The PDK used here is ASAP7 with modified .lib files: the timing, capacitance and power values were changed, while the .lef, .gds and wire RC files are unchanged. All results below are for the modified .lib, and differ from what the original PDK gives.

$ cat config.mk
export PLATFORM = asap7
export DESIGN_NAME = flush_bank_sequencer
export DESIGN_NICKNAME = d
export VERILOG_FILES = /design/src/rtl/flush_bank_sequencer.sv
export SDC_FILE = /design/constraint.sdc
export NUM_CORES = 1
export LEC_CHECK = 0
export BC_NLDM_LIB_FILES = /design/modified/asap7sc7p5t_AO_RVT_FF_nldm_211120.lib /design/modified/asap7sc7p5t_INVBUF_RVT_FF_nldm_220122.lib /design/modified/asap7sc7p5t_OA_RVT_FF_nldm_211120.lib /design/modified/asap7sc7p5t_SIMPLE_RVT_FF_nldm_211120.lib /design/modified/asap7sc7p5t_SEQ_RVT_FF_nldm_220123.lib
export BUFFER_PORTS_ARGS = -buffer_cell BUFx3_ASAP7_75t_R
export CAP_MARGIN = 10
export CORE_MARGIN = 2
export CORE_UTILIZATION = 51
export CORNER = BC
export CTS_CLUSTER_DIAMETER = 5
export DETAILED_ROUTE_END_ITERATION = 7
export PLACE_DENSITY = 0.83
export SLEW_MARGIN = 10
export SYNTH_ARGS = -nofsm -noshare
export SYNTH_HDL_FRONTEND = slang
export SYNTH_SLANG_ARGS = --single-unit
$ cat constraint.sdc
# times in ps, capacitances in fF
create_clock -name clk_i -period 370 [get_ports clk_i]
set_input_delay 18.5 -clock clk_i [delete_from_list [all_inputs] [get_ports clk_i]]
set_output_delay 18.5 -clock clk_i [all_outputs]
set_load 10 [all_outputs]
$ cat src/rtl/flush_bank_sequencer.sv
// Multi-bank flush/clean sequencer: walks the banks selected by a mask, issuing
// back-pressured flush writes and optional clean writes, then a done/transfer handshake.
module flush_bank_sequencer #(
  parameter int TPO      = 8,
  parameter int NumBanks = 2,
  parameter bit CleanEn  = 1'b1,
  localparam int AddrWidth = (TPO > 1) ? $clog2(TPO) : 1,
  localparam int BankWidth = (NumBanks > 1) ? $clog2(NumBanks) : 1
) (
  input  logic                 clk_i,
  input  logic                 rst_ni,
  input  logic                 flush_req_i,
  input  logic [NumBanks-1:0]  bank_mask_i,
  input  logic                 flush_ready_i,
  input  logic                 transfer_output_ack_i,
  output logic [BankWidth-1:0] bank_sel_o,
  output logic [AddrWidth-1:0] reg_addr_o,
  output logic                 flush_we_o,
  output logic                 clean_we_o,
  output logic                 flush_ack_o,
  output logic                 transfer_output_req_o,
  output logic                 busy_o
);

  typedef enum logic [2:0] {
    S_IDLE, S_FLUSH, S_CLEAN, S_NEXT, S_DONE, S_WAIT
  } state_e;

  localparam logic [AddrWidth-1:0] LastAddr = AddrWidth'(TPO - 1);

  state_e               state_q, state_d;
  logic [NumBanks-1:0]  mask_q, mask_d;
  logic [BankWidth-1:0] bank_q, bank_d;
  logic [AddrWidth-1:0] addr_q, addr_d;
  logic [NumBanks-1:0]  remain;

  // Priority pick of the lowest pending bank.
  function automatic logic [BankWidth-1:0] lowest(input logic [NumBanks-1:0] m);
    logic [BankWidth-1:0] r;
    r = '0;
    for (int i = NumBanks - 1; i >= 0; i--) begin
      if (m[i]) r = BankWidth'(i);
    end
    return r;
  endfunction

  always_ff @(posedge clk_i or negedge rst_ni) begin
    if (!rst_ni) begin
      state_q <= S_IDLE;
      mask_q  <= '0;
      bank_q  <= '0;
      addr_q  <= '0;
    end else begin
      state_q <= state_d;
      mask_q  <= mask_d;
      bank_q  <= bank_d;
      addr_q  <= addr_d;
    end
  end

  always_comb begin
    state_d = state_q;
    mask_d  = mask_q;
    bank_d  = bank_q;
    addr_d  = addr_q;
    remain  = mask_q & ~(NumBanks'(1) << bank_q);
    unique case (state_q)
      S_IDLE: begin
        if (flush_req_i) begin
          mask_d = bank_mask_i;
          addr_d = '0;
          if (|bank_mask_i) begin
            bank_d  = lowest(bank_mask_i);
            state_d = S_FLUSH;
          end else begin
            state_d = S_DONE;
          end
        end
      end
      S_FLUSH: begin
        if (flush_ready_i) begin
          if (addr_q == LastAddr) begin
            addr_d  = '0;
            state_d = CleanEn ? S_CLEAN : S_NEXT;
          end else begin
            addr_d = addr_q + 1'b1;
          end
        end
      end
      S_CLEAN: begin
        if (addr_q == LastAddr) begin
          addr_d  = '0;
          state_d = S_NEXT;
        end else begin
          addr_d = addr_q + 1'b1;
        end
      end
      S_NEXT: begin
        mask_d = remain;
        addr_d = '0;
        if (|remain) begin
          bank_d  = lowest(remain);
          state_d = S_FLUSH;
        end else begin
          state_d = S_DONE;
        end
      end
      S_DONE: state_d = S_WAIT;
      S_WAIT: if (transfer_output_ack_i) state_d = S_IDLE;
      default: state_d = S_IDLE;
    endcase
  end

  always_comb begin
    bank_sel_o            = bank_q;
    reg_addr_o            = addr_q;
    flush_we_o            = (state_q == S_FLUSH);
    clean_we_o            = (state_q == S_CLEAN);
    flush_ack_o           = (state_q == S_DONE);
    transfer_output_req_o = (state_q == S_WAIT);
    busy_o                = (state_q != S_IDLE);
  end

endmodule

$ cat asap7_excerpts/config.mk
# Some lines of asap7/config.mk
# The design's config.mk overrides what is set with ?=.
export DONT_USE_CELLS          = *x1p*_ASAP7* *xp*_ASAP7*
export DONT_USE_CELLS          += SDF* ICG*
export MIN_ROUTING_LAYER       ?= M2
export MIN_CLK_ROUTING_LAYER   ?= M4
export MAX_ROUTING_LAYER       ?= M7
$ cat asap7_excerpts/tech.lef
# Some lines of asap7/lef/asap7_tech_1x_201209.lef
LAYER M1
  TYPE ROUTING ;
  DIRECTION VERTICAL ;
  PITCH 0.036 ;
  WIDTH 0.018 ;
END M1
LAYER M2
  TYPE ROUTING ;
  DIRECTION HORIZONTAL ;
  WIDTH 0.018 ;
  PITCH 0.045 0.036 ;
END M2
LAYER M3
  TYPE ROUTING ;
  DIRECTION VERTICAL ;
  PITCH 0.036 ;
  WIDTH 0.018 ;
END M3
LAYER M4
  TYPE ROUTING ;
  DIRECTION HORIZONTAL ;
  PITCH 0.048 ;
  WIDTH 0.024 ;
END M4
LAYER M5
  TYPE ROUTING ;
  DIRECTION VERTICAL ;
  PITCH 0.048 ;
  WIDTH 0.024 ;
END M5
LAYER M6
  TYPE ROUTING ;
  DIRECTION HORIZONTAL ;
  PITCH 0.064 ;
  WIDTH 0.032 ;
END M6
LAYER M7
  TYPE ROUTING ;
  DIRECTION VERTICAL ;
  PITCH 0.064 ;
  WIDTH 0.032 ;
  TYPE ROUTING ;
  DIRECTION VERTICAL ;
END M7
# Some lines of asap7/lef/asap7sc7p5t_28_R_1x_220121a.lef
SITE asap7sc7p5t
  CLASS CORE ;
  SIZE 0.054 BY 0.270 ;
END asap7sc7p5t
$ cat asap7_excerpts/setRC.tcl
# Some lines of asap7/setRC.tcl
# Resistance in kohm and capacitance in fF, per um of wire. Final timing uses extracted values instead.
set_layer_rc -layer M2 -resistance 4.62311E-02 -capacitance 1.84542E-01
set_layer_rc -layer M3 -resistance 3.63251E-02 -capacitance 1.53955E-01
set_layer_rc -layer M4 -resistance 2.03083E-02 -capacitance 1.89434E-01
set_layer_rc -layer M5 -resistance 1.93005E-02 -capacitance 1.71593E-01
set_layer_rc -layer M6 -resistance 1.18619E-02 -capacitance 1.76146E-01
set_layer_rc -layer M7 -resistance 1.25311E-02 -capacitance 1.47030E-01
set_wire_rc -signal -resistance 3.23151E-02 -capacitance 1.73323E-01
set_wire_rc -clock -resistance 5.13971E-02 -capacitance 1.44549E-01
$ cat asap7_excerpts/modified/cells.lib
/* modified .lib: these are not the original PDK's values */
/* Excerpt of the modified library that the flow read. Cells: for some kinds of gate, the type with
   the most total area after synthesis (run 1). It also covers part of the worst setup path after
   synthesis (run 1). Some of that path's arcs have their delay table, with only the index points
   near the path's slews and loads. Of an arc's conditions, only those that set its delay on the
   path are kept. Further tables are examples, with their first few index points only. Units and
   nominal conditions, the same in each file, are given once. Other cells, attributes and tables are
   omitted. */
/* /design/modified/asap7sc7p5t_AO_RVT_FF_nldm_211120.lib (modified) */
library (asap7sc7p5t_AO_RVT_FF_nldm_211120) {
  delay_model : table_lookup;
  capacitive_load_unit (1,ff);
  leakage_power_unit : "1pW";
  time_unit : "1ps";
  voltage_unit : "1V";
  input_threshold_pct_fall : 50;
  input_threshold_pct_rise : 50;
  nom_voltage : 0.77;
  output_threshold_pct_fall : 50;
  output_threshold_pct_rise : 50;
  slew_lower_threshold_pct_fall : 10;
  slew_lower_threshold_pct_rise : 10;
  slew_upper_threshold_pct_fall : 90;
  slew_upper_threshold_pct_rise : 90;
  lu_table_template (delay_template_7x7_x1) {
    variable_1 : input_net_transition;
    variable_2 : total_output_net_capacitance;
  }
  power_lut_template (power_template_7x7_x1) {
    variable_1 : input_transition_time;
    variable_2 : total_output_net_capacitance;
  }
  cell (AO21x1_ASAP7_75t_R) {
    area : 0.08748;
    leakage_power () {
      value : 70.533;
    }
    pin (Y) {
      direction : output;
      function : "(A1 * A2) + (B)";
      timing () {
        related_pin : "A1";
        timing_sense : positive_unate;
        timing_type : combinational;
        cell_rise (delay_template_7x7_x1) {
          index_1 ("5, 10");
          index_2 ("0.72, 1.44");
          values ( \
            "11.4441, 13.5553", \
            "12.259, 14.3736" \
          );
        }
      }
      internal_power () {
        related_pin : "B";
        when : "(!A1 * !A2)";
        rise_power (power_template_7x7_x1) {
          index_1 ("5, 10");
          index_2 ("0.72, 1.44");
          values ( \
            "0.176879, 0.185201", \
            "0.168386, 0.175234" \
          );
        }
      }
    }
    pin (A1) {
      direction : input;
      capacitance : 0.76881;
      rise_capacitance : 0.76881;
      fall_capacitance : 0.75838;
    }
    pin (A2) {
      direction : input;
      capacitance : 0.786375;
      rise_capacitance : 0.786375;
      fall_capacitance : 0.786161;
    }
    pin (B) {
      direction : input;
      capacitance : 0.786734;
      rise_capacitance : 0.777254;
      fall_capacitance : 0.786734;
    }
  }
}
/* /design/modified/asap7sc7p5t_INVBUF_RVT_FF_nldm_220122.lib (modified) */
library (asap7sc7p5t_INVBUF_RVT_FF_nldm_211120) {
  lu_table_template (delay_template_7x7_x1) {
    variable_1 : input_net_transition;
    variable_2 : total_output_net_capacitance;
  }
  power_lut_template (power_template_7x7_x1) {
    variable_1 : input_transition_time;
    variable_2 : total_output_net_capacitance;
  }
  cell (BUFx6f_ASAP7_75t_R) {
    area : 0.1458;
    leakage_power () {
      value : 190.479;
    }
    pin (Y) {
      direction : output;
      function : "A";
      timing () {
        related_pin : "A";
        timing_sense : positive_unate;
        timing_type : combinational;
        cell_fall (delay_template_7x7_x1) {
          index_1 ("10, 20, 40");
          index_2 ("2.88, 5.76, 11.52");
          values ( \
            "15.1026, 16.932, 20.0518", \
            "18.5779, 20.4357, 23.4983", \
            "23.5658, 25.5267, 28.7314" \
          );
        }
      }
    }
    pin (A) {
      direction : input;
      capacitance : 1.06653;
      rise_capacitance : 1.06653;
      fall_capacitance : 1.0637;
    }
  }
  cell (INVx1_ASAP7_75t_R) {
    area : 0.04374;
    leakage_power () {
      value : 16.6343;
    }
    pin (Y) {
      direction : output;
      function : "!A";
      timing () {
        related_pin : "A";
        timing_sense : negative_unate;
        timing_type : combinational;
        cell_rise (delay_template_7x7_x1) {
          index_1 ("5, 10, 20");
          index_2 ("1.44, 2.88");
          values ( \
            "7.9582, 12.2512", \
            "9.8251, 14.0988", \
            "12.9412, 18.0032" \
          );
        }
      }
      internal_power () {
        related_pin : "A";
        rise_power (power_template_7x7_x1) {
          index_1 ("5, 10");
          index_2 ("0.72, 1.44, 2.88");
          values ( \
            "0.20607, 0.212234, 0.21729", \
            "0.198411, 0.20212, 0.205874" \
          );
        }
      }
    }
    pin (A) {
      direction : input;
      capacitance : 0.670042;
      rise_capacitance : 0.670004;
      fall_capacitance : 0.670042;
    }
  }
}
/* /design/modified/asap7sc7p5t_OA_RVT_FF_nldm_211120.lib (modified) */
library (asap7sc7p5t_OA_RVT_FF_nldm_211120) {
  lu_table_template (delay_template_7x7_x1) {
    variable_1 : input_net_transition;
    variable_2 : total_output_net_capacitance;
  }
  cell (OA211x2_ASAP7_75t_R) {
    area : 0.11664;
    pin (Y) {
      direction : output;
      function : "(A1 * B * C) + (A2 * B * C)";
      timing () {
        related_pin : "C";
        timing_sense : positive_unate;
        timing_type : combinational;
        when : "(A1 * !A2 * B)";
        cell_rise (delay_template_7x7_x1) {
          index_1 ("10, 20, 40");
          index_2 ("1.44, 2.88, 5.76");
          values ( \
            "29.3513, 33.3845, 40.0739", \
            "31.253, 35.2653, 41.9401", \
            "34.2051, 38.3009, 45.0646" \
          );
        }
      }
    }
    pin (A1) {
      direction : input;
      capacitance : 0.541166;
      rise_capacitance : 0.536639;
      fall_capacitance : 0.541166;
    }
    pin (A2) {
      direction : input;
      capacitance : 0.570419;
      rise_capacitance : 0.570067;
      fall_capacitance : 0.570419;
    }
    pin (B) {
      direction : input;
      capacitance : 0.437017;
      rise_capacitance : 0.437017;
      fall_capacitance : 0.430291;
    }
    pin (C) {
      direction : input;
      capacitance : 0.447261;
      rise_capacitance : 0.447261;
      fall_capacitance : 0.439142;
    }
  }
  cell (OA21x2_ASAP7_75t_R) {
    area : 0.10206;
    leakage_power () {
      value : 104.186;
    }
    pin (Y) {
      direction : output;
      function : "(A1 * B) + (A2 * B)";
    }
    pin (A1) {
      direction : input;
      capacitance : 0.618357;
      rise_capacitance : 0.61012;
      fall_capacitance : 0.618357;
    }
    pin (A2) {
      direction : input;
      capacitance : 0.64849;
      rise_capacitance : 0.64849;
      fall_capacitance : 0.648421;
    }
    pin (B) {
      direction : input;
      capacitance : 0.636321;
      rise_capacitance : 0.636321;
      fall_capacitance : 0.629252;
    }
  }
}
/* /design/modified/asap7sc7p5t_SIMPLE_RVT_FF_nldm_211120.lib (modified) */
library (asap7sc7p5t_SIMPLE_RVT_FF_nldm_250407) {
  lu_table_template (delay_template_7x7) {
    variable_1 : input_net_transition;
    variable_2 : total_output_net_capacitance;
  }
  cell (AND2x2_ASAP7_75t_R) {
    area : 0.08748;
    cell_leakage_power : 54.8337;
    leakage_power () {
      value : 54.8337;
    }
    pin (Y) {
      direction : output;
      function : "(A * B)";
      timing () {
        related_pin : "A";
        timing_sense : positive_unate;
        timing_type : combinational;
        cell_fall (delay_template_7x7) {
          index_1 ("20, 40");
          index_2 ("1.44, 2.88, 5.76");
          values ( \
            "25.1659, 28.0328, 32.9146", \
            "31.8536, 34.847, 39.8351" \
          );
        }
      }
    }
    pin (A) {
      direction : input;
      capacitance : 0.503319;
      rise_capacitance : 0.503319;
      fall_capacitance : 0.49327;
    }
    pin (B) {
      direction : input;
      capacitance : 0.51354;
      rise_capacitance : 0.512764;
      fall_capacitance : 0.51354;
    }
  }
  cell (AND3x4_ASAP7_75t_R) {
    area : 0.20412;
    pin (Y) {
      direction : output;
      function : "(A * B * C)";
      timing () {
        related_pin : "C";
        timing_sense : positive_unate;
        timing_type : combinational;
        cell_fall (delay_template_7x7) {
          index_1 ("10, 20, 40");
          index_2 ("2.88, 5.76, 11.52, 23.04");
          values ( \
            "27.6412, 30.8607, 36.1606, 45.4157", \
            "32.0086, 35.2316, 40.5192, 49.808", \
            "40.1497, 43.4167, 48.75, 58.0225" \
          );
        }
      }
    }
    pin (A) {
      direction : input;
      capacitance : 0.965881;
      rise_capacitance : 0.964075;
      fall_capacitance : 0.965881;
    }
    pin (B) {
      direction : input;
      capacitance : 0.926232;
      rise_capacitance : 0.926232;
      fall_capacitance : 0.897503;
    }
    pin (C) {
      direction : input;
      capacitance : 0.957809;
      rise_capacitance : 0.957809;
      fall_capacitance : 0.928092;
    }
  }
  cell (NAND2x1_ASAP7_75t_R) {
    area : 0.08748;
    cell_leakage_power : 35.7812;
    leakage_power () {
      value : 35.7812;
    }
    pin (Y) {
      direction : output;
      function : "(!A) + (!B)";
      timing () {
        related_pin : "A";
        timing_sense : negative_unate;
        timing_type : combinational;
        cell_rise (delay_template_7x7) {
          index_1 ("5, 10");
          index_2 ("0.72, 1.44");
          values ( \
            "8.68553, 10.9281", \
            "10.5213, 12.7772" \
          );
        }
      }
    }
    pin (A) {
      direction : input;
      capacitance : 1.03582;
      rise_capacitance : 1.03582;
      fall_capacitance : 1.0035;
    }
    pin (B) {
      direction : input;
      capacitance : 1.03733;
      rise_capacitance : 1.03578;
      fall_capacitance : 1.03733;
    }
  }
  cell (NOR2x1_ASAP7_75t_R) {
    area : 0.08748;
    cell_leakage_power : 43.5793;
    leakage_power () {
      value : 43.5793;
    }
    pin (Y) {
      direction : output;
      function : "(!A * !B)";
      timing () {
        related_pin : "A";
        timing_sense : negative_unate;
        timing_type : combinational;
        cell_rise (delay_template_7x7) {
          index_1 ("5, 10, 20");
          index_2 ("0.72, 1.44");
          values ( \
            "10.0907, 12.9001", \
            "11.9032, 14.8023", \
            "14.2383, 17.6948" \
          );
        }
      }
    }
    pin (A) {
      direction : input;
      capacitance : 1.18749;
      rise_capacitance : 1.1475;
      fall_capacitance : 1.18749;
    }
    pin (B) {
      direction : input;
      capacitance : 1.20357;
      rise_capacitance : 1.20357;
      fall_capacitance : 1.20143;
    }
  }
  cell (OR3x1_ASAP7_75t_R) {
    area : 0.08748;
    cell_leakage_power : 36.4034;
    leakage_power () {
      value : 36.4034;
    }
    pin (Y) {
      direction : output;
      function : "(A) + (B) + (C)";
      timing () {
        related_pin : "A";
        timing_sense : positive_unate;
        timing_type : combinational;
        cell_rise (delay_template_7x7) {
          index_1 ("5, 10");
          index_2 ("0.72, 1.44, 2.88");
          values ( \
            "10.9841, 13.2727, 17.5624", \
            "12.5314, 14.8229, 19.1209" \
          );
        }
      }
    }
    pin (A) {
      direction : input;
      capacitance : 0.53603;
      rise_capacitance : 0.53603;
      fall_capacitance : 0.535023;
    }
    pin (B) {
      direction : input;
      capacitance : 0.502813;
      rise_capacitance : 0.493197;
      fall_capacitance : 0.502813;
    }
    pin (C) {
      direction : input;
      capacitance : 0.52994;
      rise_capacitance : 0.519194;
      fall_capacitance : 0.52994;
    }
  }
  cell (TIEHIx1_ASAP7_75t_R) {
    area : 0.04374;
    cell_leakage_power : 0.467017;
    leakage_power () {
      value : 0.467017;
    }
    pin (H) {
      direction : output;
      function : "1";
    }
  }
  cell (XOR2x2_ASAP7_75t_R) {
    area : 0.16038;
    cell_leakage_power : 111.981;
    leakage_power () {
      value : 111.981;
    }
    pin (Y) {
      direction : output;
      function : "(A * !B) + (!A * B)";
      timing () {
        related_pin : "A";
        timing_sense : non_unate;
        timing_type : combinational;
        cell_rise (delay_template_7x7) {
          index_1 ("5, 10");
          index_2 ("1.44, 2.88, 5.76");
          values ( \
            "21.3585, 23.7489, 27.8181", \
            "22.7152, 25.1094, 29.1778" \
          );
        }
      }
    }
    pin (A) {
      direction : input;
      capacitance : 0.806619;
      rise_capacitance : 0.744162;
      fall_capacitance : 0.806619;
    }
    pin (B) {
      direction : input;
      capacitance : 0.876209;
      rise_capacitance : 0.876209;
      fall_capacitance : 0.870912;
    }
  }
}
/* /design/modified/asap7sc7p5t_SEQ_RVT_FF_nldm_220123.lib (modified) */
library (asap7sc7p5t_SEQ_RVT_FF_nldm_220123) {
  lu_table_template (delay_template_7x7) {
    variable_1 : input_net_transition;
    variable_2 : total_output_net_capacitance;
  }
  power_lut_template (passive_power_template_7x1) {
    variable_1 : input_transition_time;
  }
  cell (DFFASRHQNx1_ASAP7_75t_R) {
    area : 0.37908;
    leakage_power () {
      value : 135.376;
    }
    pin (QN) {
      direction : output;
      function : "IQN";
      timing () {
        related_pin : "CLK";
        timing_sense : non_unate;
        timing_type : rising_edge;
        cell_fall (delay_template_7x7) {
          index_1 ("5, 10");
          index_2 ("1.44, 2.88, 5.76");
          values ( \
            "42.0583, 48.6269, 58.6455", \
            "43.657, 50.2263, 60.2419" \
          );
        }
      }
    }
    pin (CLK) {
      direction : input;
      capacitance : 0.452837;
      rise_capacitance : 0.452837;
      fall_capacitance : 0.452662;
      internal_power () {
        when : "(!D * !RESETN * !SETN * !QN)";
        rise_power (passive_power_template_7x1) {
          index_1 ("5, 10, 20");
          values ( \
            "0.24753, 0.243948, 0.240479" \
          );
        }
      }
    }
    pin (D) {
      direction : input;
      capacitance : 0.561086;
      rise_capacitance : 0.561086;
      fall_capacitance : 0.55846;
    }
    pin (RESETN) {
      direction : input;
      capacitance : 0.722618;
      rise_capacitance : 0.722618;
      fall_capacitance : 0.720273;
    }
    pin (SETN) {
      direction : input;
      capacitance : 1.04801;
      rise_capacitance : 1.0459;
      fall_capacitance : 1.04801;
    }
    ff (IQN,IQNN) {
      clear : "!SETN";
      clocked_on : "CLK";
      next_state : "!D";
      preset : "!RESETN";
    }
  }
}
(results with the modified .lib)
## Cells and area after synthesis (run 1), for the excerpt's cell types

Instances and area:

| library cell | number | area (um^2) |
|---|---|---|
| DFFASRHQNx1 | 9 | 3.412 |
| AO21x1 | 11 | 0.962 |
| INVx1 | 14 | 0.612 |
| AND2x2 | 6 | 0.525 |
| OA21x2 | 5 | 0.510 |
| BUFx6f | 3 | 0.437 |
| NOR2x1 | 5 | 0.437 |
| NAND2x1 | 3 | 0.262 |
| OR3x1 | 3 | 0.262 |
| OA211x2 | 2 | 0.233 |
| AND3x4 | 1 | 0.204 |
| XOR2x2 | 1 | 0.160 |
| TIEHIx1 | 1 | 0.044 |
| other types (16) | 24 | 2.595 |
| total | 88 | 10.658 |

## Worst setup path after synthesis (run 1), arc by arc

Ideal clock, no wire load.

- Kind: reg2reg
- Clock arrival at the launching flip-flop: 0.0 ps

Arcs:

| library cell | arc | transitions | input slew (ps) | load capacitance (fF) | cell delay (ps) |
|---|---|---|---|---|---|
| DFFASRHQNx1 | CLK to QN | rise to fall | 0.0 | 4.90 | 54.1 |
| BUFx6f | A to Y | fall to fall | 37.9 | 6.54 | 25.4 |
| AND3x4 | C to Y | fall to fall | 11.4 | 10.49 | 35.8 |
| AND2x2 | A to Y | fall to fall | 23.0 | 0.67 | 24.6 |
| INVx1 | A to Y | fall to rise | 7.4 | 1.83 | 10.0 |
| OA211x2 | C to Y | rise to rise | 14.5 | 0.56 | 27.8 |

- Arrival time: 177.7 ps
- Data required time: 354.4 ps
- Slack: 176.7 ps

(results with the modified .lib)
==> summary.md, run 1 <==
| Metric | Value |
|---|---|
| Starting DRT DRC Count | 91 |
| Count of placed standard cells including taps | ~140 |
| CTS H-tree lvls | 1 |
| Cell area after layout | roughly 13 um2 |
| Proportion of synthesized chip area in sequential cells | between 30% and 40% |
| Internal reg-to-reg setup slack | roughly 140 ps |
| Combined global-route utilization of all metal layers | approximately 3.6% |
| Post-route fraction of the period consumed by the critical path | about 62% |
| Post-synthesis area per instance | 0.121 um2 |
| Combinational cell fraction of total power | just over 70% |
| Max-capacitance violation count | 0 |
| Storage cell area | roughly 3.4 um2 |
| Total congestion overflow after global routing | 0 |
| Final Setup Violations | 0 |
| Fraction of power spent switching nets | about half |
| Vias after detailed routing | ~860 |
| Crit Reg-Reg Endpoint | state_q[0] |
| Crit. End Element | flop |
| Count of antenna-violating nets left after detailed routing | 0 |
| Clk sinks | 9 |
| Clock Tree Root | BUFx2 |
| Maximum number of pins on one net before global-route repair | 16 |
| Final-layout fill cell count | about 110 |
| Core outline area | about 19 um2 |
| Internal power contribution | ~0.19 mW |
| # nets final | approximately 120 |
| Final setup slack of the worst path | 139 ps |
| Clock latency on the worst-skew pair | ~31 ps |
| Crit path arrival time | between 200 and 250 ps |
| Reg2reg start | state_q[2] |
| Final core area utilization | about two thirds |
| Most common library cell in the layout ignoring fill and taps | BUFx3 |
| Area after DPL | approximately 13 um2 |
| Top library cells by usage in the layout, fill and taps aside | BUFx3, INVx1, AO21x1 |
| Cell family with most CP delay | compound AO/OA/AOI/OAI gates |
| Row cnt | 16 |
| Worst stage delay on the critical path | just under 80 ps |
| DRC errors left | 0 |
| Number of input and output port buffers inserted | 15 |
| Synth Instances | 88 |
| Num CTS Buffers | 3 |
| Pre-CTS setup slack | about 140 ps |
| Normalized max-slew margin | 67.5% |
| Total setup buffers inserted after CTS | 0 |
| Overall power after layout | 0.381 mW |
| HPWL Detailed | 170 um |
| Height of the die | 8.57 um |
| Clock tree from TritonCTS | built |
| Multi-input logic area | 5.98 um2 |
| Worst path required time | about 390 ps |
| Worst slew pin tran | 104 ps |
| Maximum number of buffers from clock root to sink | 2 |
| Final count of pins violating max slew | 0 |
| Chip width | 8.57 um |
| Portion of total power attributed to the clock network | 7.8% |
| Count of endpoints failing hold in the final timing report | 0 |
| Worst slack on hold paths | roughly 9.8 ps |
| Setup tns final | 0 ps |
| Worst-case vdd ir drop | approximately 0.0075 V |
| Path depth of the worst reg2reg path | 5 |
| Post-route insts no fill | about 150 |
| Maximum clock frequency | ~4.3 GHz |
| Clock transition at path regs | approximately 14 ps |
| I/O pins | 16 |
| Flip-flop and latch count after synthesis | 9 |
| Fraction of layout instances using a drive strength above 1 | between 30% and 40% |
| Worst setup SP type | flop |
| Leakage power | between 4 and 5 nW |
| Worst hold path type | in2async |
| Crit-path cells | INVx1 > OAI21x1 > AO21x1 > AO22x1 > OA211x2 |
| Per-cell via count in the routed design | 5.92 |
| Setup repair after global routing missed its margin | false |
| Wire length of the first global-routing pass | about 360 um |
| Status | finished, final reports clean |
| DIE AREA | between 70 and 80 um2 |
| Post-synthesis instance area | about 11 um2 |
| Initial Util | a little under three fifths |
| Bufs and invs on worst path | 1 |
| Slowest stage cell on the critical path | DFFASRHQNx1 |
| Highest net fanout along the worst path | 14 |
| Area delta synth->final | 23.3% |
| Min Clock Period, post-route | about 230 ps |
| Overall routed net length | about 210 um |
| Post-route clock skew | around 1.5 ps |
| Seq pwr share | between 20% and 30% |
| Synth warnings | 1 |
| Crit Path Category | reg2reg |
| Total net switching power | around 0.19 mW |
| Pre-antenna DRT Iters | 4 |
| Antenna diode instance count | 0 |
| Count of unique library cells instantiated by Yosys | 29 |
| Number of global-route vias before repair | around 790 |
| Avg WL per Cell | 1.45 um |
| Pwr per Cell Area | 29000 nW/um2 |
| Gpl congestion | between 0.5 and 0.6 |
-- area by class of cell --
type / count / area share [%]
multi-input cells: 59 / 45.5
flip-flops and latches: 9 / 26.0
repair buffers: 17 / 11.1
well taps: 32 / 7.10
inverters: 15 / 5.11
tie cells: 9 / 3.00
clock buffers: 4 / 2.22
-- timing repair --
| item | in CTS | in global routing |
|---|---|---|
| resized for setup | 0 | 0 |
| hold buffers | 2 | 0 |
| endpoints found under the hold margin | 9 | 0 |
-- layer usage --
metal / up-vias / global-route usage, % / routed length, um
M5: 0 / 2.35 / 13
M6: 0 / 0 / 0
M3: 63 / 6.22 / 94
M2: 446 / 7.65 / 72
M7: - / 0 / 0
M1: 337 / - / -
M4: 13 / 1.78 / 30
-- Yosys cell counts (all sizes together) --
master / n / area share [%]
AND2: 6 / 4.9
AND3: 8 / 7.9
AND4: 1 / 0.96
AND5: 1 / 1.1
AO21: 11 / 9.0
AO22: 1 / 1.2
AO32: 1 / 1.1
AOI21: 2 / 2.2
AOI22: 1 / 1.4
BUF: 4 / 5.2
DFFASRHQN: 9 / 32
INV: 15 / 6.3
NAND2: 4 / 3.8
NOR2: 5 / 4.1
OA21: 5 / 4.8
OA211: 2 / 2.2
OAI21: 3 / 3.3
OR2: 1 / 0.82
OR3: 5 / 4.7
OR5: 1 / 1.1
TIEHI: 1 / 0.41
XOR2: 1 / 1.5
-- flip-flops by register name, indices dropped and copies added (netlist names) --
signal / count
bank_sel_o: 1
mask_q: 2
state_q: 3
reg_addr_o: 3
-- worst max-delay path by stage --
stage,to,depth (start not counted),start,slack (ps)
global route,state_q[0],5,state_q[2],135
floorplan,state_q[0],5,state_q[2],177
detailed placement,state_q[0],5,state_q[2],145
finish,state_q[0],5,state_q[2],139
CTS,state_q[0],5,state_q[2],142
global placement,state_q[0],5,state_q[2],145
-- power groups by stage --
stage	clock [mW]	sequential, mW	combinational (mW)
final	0.0296	0.0768	0.274
after global routing	0.0311	0.0790	0.284
after CTS	0.0298	0.0767	0.275
after detailed placement	0	0.0772	0.274
after global placement	0	0.0765	0.272
after floorplan	0	0.0577	0.264
-- worst min-delay path: stages --
cell	delay (ps)
BUFx2	11
BUFx3	12
BUFx2	23
-- kinds of logic (layout without fill, tap and decap cells) --
family	count (synthesis)	count (layout)	synth area share (%)
compound gates	26	26	25.2
xor+xnor	1	1	1.50
buf+inv	19	36	11.5
flops	9	9	32.0
other cells	1	9	0.410
simple gates	32	32	29.4
(Power assumes the default switching activity.)
==> inputs of run 2 (changes only) <==
Settings changed: ABC_AREA set to 1, CORE_UTILIZATION 51 to 50.
Clock period 370 ps to 194 ps, I/O delays scaled along.
(results with the modified .lib)
==> summary.md, run 2 <==
| Metric | Value |
|---|---|
| HPWL Detailed | 172 um (+1.5%) |
| Fraction of power spent switching nets | 52.9% (+3.5 points) |
| Crit. End Element | flop |
| Row cnt | 17 (+1) |
| Num CTS Buffers | 3 (unchanged) |
| Area after DPL | 14.7 um2 (+15%) |
| DIE AREA | 79.6 um2 (+8.4%) |
| Total length of routed M4 wires | 20 um (-33%) |
| Pre-antenna DRT Iters | 2 (-2) |
| Clock Tree Root | BUFx2 |
| Maximum number of buffers from clock root to sink | 2 (unchanged) |
| Uppermost routed layer | M5 |
| Normalized max-slew margin | 82.0% (+15 points) |
| Most common library cell in the layout ignoring fill and taps | BUFx3 |
| Count of antenna-violating nets left after detailed routing | 0 (unchanged) |
| Post-synthesis area per instance | 0.132 um2 (+8.7%) |
| Number of global-route vias before repair | 773 (-1.5%) |
| Reg2reg start | state_q[0] |
| Count of unique library cells instantiated by Yosys | 26 (-10%) |
| Clock latency on the worst-skew pair | 31 ps (about the same) |
| Final count of pins violating max slew | 0 (unchanged) |
| Per-cell via count in the routed design | 5.14 (-13%) |
| Largest area contributor in the synthesized netlist | DFFASRHQNx1 |
| Fraction of post-synthesis cell area in the top cell type by area | 28.2% (-3.9 points) |
| Maximum number of pins on one net before global-route repair | 10 (-6) |
| Area delta synth->final | 25.3% |
| Proportion of synthesized chip area in sequential cells | 28.2% (-3.9 points) |
| Crit path arrival time | 204 ps (-44 ps) |
| Gpl congestion | 0.513 (-4.3%) |
| Clock transition at path regs | 14 ps (about the same) |
| Worst hold path type | in2async |
| Wire length of the first global-routing pass | 338 um (-4.8%) |
| Final core area utilization | 68.0% (+0.19 points) |
| Overall routed net length | 195 um (-7.1%) |
| Max-capacitance violation count | 0 (unchanged) |
| Clock tree from TritonCTS | built |
| Dominant register cell in the synthesized netlist | DFFASRHQNx1 |
| Height of the die | 8.92 um (+4.1%) |
| Highest net fanout along the worst path | 6 (-8) |
| I/O pins | 16 (unchanged) |
| Total net switching power | 0.387 mW (+110%) |
| Pre-CTS setup slack | 9.23 ps (-136 ps) |
| Leakage power | 5.50 nW (+12%) |
| Worst slew pin tran | 57.5 ps (-46.6 ps) |
| Core outline area | 22.3 um2 (+15%) |
| Number of input and output port buffers inserted | 15 (unchanged) |
| Final Setup Violations | 0 (unchanged) |
| Setup tns final | 0 ps (unchanged) |
| Initial Util | 54.3% (-0.73 points) |
| Vias after detailed routing | 797 (-7.2%) |
| Post-route fraction of the period consumed by the critical path | 96.5% (+34 points) |
| CP startpoint | state_q[0] |
| Top library cells by usage in the layout, fill and taps aside | BUFx3, NAND2x1, INVx1 |
| Starting DRT DRC Count | 12 (-87%) |
| Ys async rst share | 100% (unchanged) |
| # nets final | 129 (+6.6%) |
| Synth top cells by count | INVx1, NAND2x1, DFFASRHQNx1 |
| Worst path required time | 211 ps (-177 ps) |
| Post-route clock skew | 1.53 ps (+0.0574 ps) |
| Status | finished, final reports clean |
| Synth Instances | 92 (+4.5%) |
| Biggest area contributors in the synthesized netlist | DFFASRHQNx1, NAND2x1, NAND3x1 |
| Avg WL per Cell | 1.26 um (-13%) |
| Min Clock Period, post-route | 187 ps (-43.2 ps) |
| DRC errors left | 0 (unchanged) |
| Final setup slack of the worst path | 6.72 ps (-133 ps) |
| Chip width | 8.92 um (+4.1%) |
| Post-synthesis instance area | 12.1 um2 (+14%) |
| M3 WL post-DR | 88 um (-6.4%) |
| Total setup buffers inserted after CTS | 0 (unchanged) |
| Fraction of layout instances using a drive strength above 1 | 37.2% (-0.86 points) |
| Total congestion overflow after global routing | 0 (unchanged) |
| Crit Path Category | reg2reg |
| Worst setup SP type | flop |
| Setup repair after global routing missed its margin | false |
| DRT M2 WL | 78 um (+8.3%) |
| Portion of total power attributed to the clock network | 7.5% (-0.3 points) |
| Count of endpoints failing hold in the final timing report | 0 (unchanged) |
| Cell area after layout | 15.2 um2 (+16%) |
| Overall power after layout | 0.732 mW (+92%) |
| Flip-flop and latch count after synthesis | 9 (unchanged) |
| Clk sinks | 9 (unchanged) |
| Seq pwr share | 13.9% (-6.3 points) |
| Combinational cell fraction of total power | 78.5% (+6.4 points) |
| Pwr per Cell Area | 48200 nW/um2 (+66%) |
| Worst-case vdd ir drop | 0.0160 V (+110%) |
| Combined global-route utilization of all metal layers | 3.38% (-0.27 points) |
| Maximum clock frequency | 5.34 GHz (+23%) |
| Internal power contribution | 0.344 mW (+79%) |
| CTS H-tree lvls | 1 (unchanged) |
| Antenna diode instance count | 0 (unchanged) |
| Synth warnings | 1 (unchanged) |
==> run 2: cells by family (layout without fill, tap and decap cells) <==
family	after synthesis	in the layout	synth area share (%)
AOI/OAI and AO/OA	18	18	20.8
DFF	9	9	28.2
and+or+nand+nor	38	38	36.5
buffers and inverters	25	46	12.9
other	1	9	0.361
xor gates and xnor gates	1	1	1.32
==> run 2: timing repair <==
action	in CTS	in global routing
hold buffers	3	0
endpoints found under the setup margin	0	0
hold endpoints to repair	10	0
gates resized for setup	0	0
==> run 2: metrics by stage <==
step	hold WS [ps]	instances
detailed placement	14.9	148
finish	0.887	155
global route	1.36	155
floorplan	-7.88	100
CTS	1.43	155
global placement	14.6	148
==> run 2: final cells by class <==
class,count,area (um2)
Multi-Input combinational cell,57,7.10
Inverter,20,0.991
Fill cell,130,7.13
Clock buffer,4,0.292
Tie cell,9,0.394
Tap cell,34,0.991
Sequential cell,9,3.41
Timing Repair Buffer,22,2.00
==> run 2: critical path: stages, from the launching register on <==
cell	delay [ps]
DFFASRHQNx1	40
BUFx3	24
INVx3	15
NAND3x2	14
NOR2x2	21
NOR2x1	26
AO21x1	21
NAND2x1	10
==> run 2: worst paths after layout <==
path                            endpoint  cells after the start  slack (ps)
setup / recovery           reg_addr_o[1]                      7           7
max in group asynchronous  reg_addr_o[2]                      3         181
min in group clk_i             mask_q[1]                      3           3
setup reg to reg           reg_addr_o[1]                      7           7
hold / removal                 mask_q[1]                      3         0.9
hold reg to reg               bank_sel_o                      1          48
==> run 2: power by group through the flow <==
stage                     registers (mW)  logic, mW  clock network (mW)
after floorplan                    0.104      0.501                   0
after global placement             0.103      0.570                   0
final                              0.102      0.575              0.0552
after global routing               0.104      0.595              0.0581
after CTS                          0.102      0.578              0.0558
after detailed placement           0.103      0.576                   0
==> run 2: metal layers <==
metal / track usage (%) / vias to the layer above
M4: 1.60 / 10
M1: - / 332
M2: 6.98 / 421
M3: 6.14 / 34
M5: 1.88 / 0
M7: 0 / -
M6: 0 / 0
==> inputs of run 3 (changes only) <==
Settings changed: CORE_ASPECT_RATIO set to 0.8.
(results with the modified .lib)
==> summary.md, run 3 (same netlist as run 2, synthesis figures left out) <==
| Metric | Value |
|---|---|
| Status | finished, final reports clean |
| Normalized max-slew margin | 82.4% (+0.39 points) |
| Final Setup Violations | 0 (unchanged) |
| Worst-case vdd ir drop | 0.0165 V (+2.6%) |
| Post-route insts no fill | 150 (-3.2%) |
| Top library cells by usage in the layout, fill and taps aside | NAND2x1, BUFx3, INVx1 |
| CTS H-tree lvls | 1 (unchanged) |
| # nets final | 128 (-0.78%) |
| Final-layout fill cell count | 116 (-11%) |
| Crit path arrival time | 204 ps (about the same) |
| Count of antenna-violating nets left after detailed routing | 0 (unchanged) |
| Count of placed standard cells including taps | 143 (-3.4%) |
| Clock latency on the worst-skew pair | 31 ps (about the same) |
| I/O pins | 16 (unchanged) |
| Setup tns final | 0 ps (unchanged) |
| Post-route clock skew | 1.42 ps (-0.114 ps) |
| Count of instances resized after the clock tree is built | 0 (unchanged) |
| Worst slew pin tran | 56.2 ps (-1.25 ps) |
| Maximum clock frequency | 5.39 GHz (+0.99%) |
| Clk sinks | 9 (unchanged) |
| Number of global-route vias before repair | 824 (+6.6%) |
| Starting DRT DRC Count | 14 (+2) |
| Pwr per Cell Area | 48900 nW/um2 (+1.5%) |
| Area after DPL | 14.5 um2 (-0.99%) |
| Overall routed net length | 211 um (+8.2%) |
| Area delta synth->final | 24.1% |
| Clock tree from TritonCTS | built |
| Clock Tree Root | BUFx2 |
| Fraction of layout instances using a drive strength above 1 | 36.7% (-0.52 points) |
| Min Clock Period, post-route | 185 ps (-1.84 ps) |
| Vias after detailed routing | 813 (+2.0%) |
| Gpl congestion | 0.514 (+0.29%) |
| Overall power after layout | 0.735 mW (+0.52%) |
| Pre-antenna DRT Iters | 2 (unchanged) |
| Worst path required time | 212 ps (about the same) |
| Leakage power | 5.49 nW (-0.26%) |
| Maximum number of pins on one net before global-route repair | 10 (unchanged) |
| GR Layer Usage M2 | 7.55% (+0.57 points) |
| Height of the die | 8.40 um (-5.8%) |
| Final core area utilization | 68.7% (+0.69 points) |
| Row cnt | 15 (-2) |
| Post-route fraction of the period consumed by the critical path | 95.6% (-0.95 points) |
| Crit Path Category | reg2reg |
| Global-route track usage on M3 | 6.95% (+0.81 points) |
| Wire length of the first global-routing pass | 369 um (+9.2%) |
| Core outline area | 21.9 um2 (-2.0%) |
| Worst hold path type | in2async |
| Count of endpoints failing hold in the final timing report | 0 (unchanged) |
| M4 usage in global routing | 1.13% (-0.48 points) |
| Max-capacitance violation count | 0 (unchanged) |
| Antenna diode instance count | 0 (unchanged) |
| Multi-input logic area | 7.10 um2 (unchanged) |
| Initial Util | 55.4% (+1.1 points) |
| Final count of pins violating max slew | 0 (unchanged) |
| Chip width | 9.50 um (+6.5%) |
| Worst setup SP type | flop |
| Setup repair after global routing missed its margin | false |
| Crit. End Element | flop |
| Most crowded layer after global routing | M2 |
| Per-cell via count in the routed design | 5.42 (+5.4%) |
| DIE AREA | 79.8 um2 (+0.30%) |
| Storage cell area | 3.41 um2 (unchanged) |
| Combined global-route utilization of all metal layers | 3.65% (+0.27 points) |
| Avg WL per Cell | 1.41 um (+12%) |
| HPWL Detailed | 187 um (+8.4%) |
| DRC errors left | 0 (unchanged) |
| Total congestion overflow after global routing | 0 (unchanged) |
| Clock transition at path regs | 13 ps (about the same) |
| Number of input and output port buffers inserted | 15 (unchanged) |
| Highest net fanout along the worst path | 6 (unchanged) |
| Post-CTS Hold Fix Bufs | 3 (unchanged) |
| Cell area after layout | 15.0 um2 (-0.96%) |
| Num CTS Buffers | 3 (unchanged) |
| Maximum number of buffers from clock root to sink | 2 (unchanged) |
| Total setup buffers inserted after CTS | 0 (unchanged) |
## run 3: changes by cell type in the layout (fill, tap and decap cells not counted), sizes merged
cell,delta
BUF,-1
## run 3: path summary, 6_finish.rpt
path / startpoint / depth (start not counted) / to / slack (ps)
worst max-delay path: state_q[0] / 7 / reg_addr_o[1] / 9
min in group clk_i: bank_mask_i[1] / 3 / mask_q[1] / 5
worst min register to register: bank_sel_o / 1 / bank_sel_o / 49
max in group asynchronous: rst_ni / 3 / reg_addr_o[2] / 181
worst max register to register: state_q[0] / 7 / reg_addr_o[1] / 9
worst min-delay path: rst_ni / 3 / state_q[1] / 2
## run 3: area by class of cell
class	count	share of cell area [%]
clock buffers	4	1.94
inverters	20	6.60
multi-input cells	57	47.2
flip-flops and latches	9	22.7
well taps	30	5.82
tie cells	9	2.62
repair buffers	21	13.1
## run 3: where the power goes
part / switching [mW] / internal, mW
combinational: 0.342 / 0.232
sequential: 0.0276 / 0.0790
clock: 0.0210 / 0.0336
total: 0.390 / 0.345
## run 3: metrics by stage
stage               hold slack [ps]  setup WS (ps)
floorplan                     -7.88           1.46
global route                   1.26           1.39
detailed placement             14.4           10.3
finish                         1.69           8.56
CTS                            1.32           8.56
global placement               14.0           16.0
## run 3: per-layer routing
layer	up-vias	wire, um
M7	-	0
M2	436	82
M4	9	19
M3	38	98
M6	0	0
M5	0	11
M1	330	-
## run 3: worst max-delay path: stages (launching register included)
cell,delay [ps]
DFFASRHQNx1,44
BUFx6f,22
INVx3,12
NAND3x2,14
NOR2x2,21
NOR2x1,27
AO21x1,21
NAND2x1,10
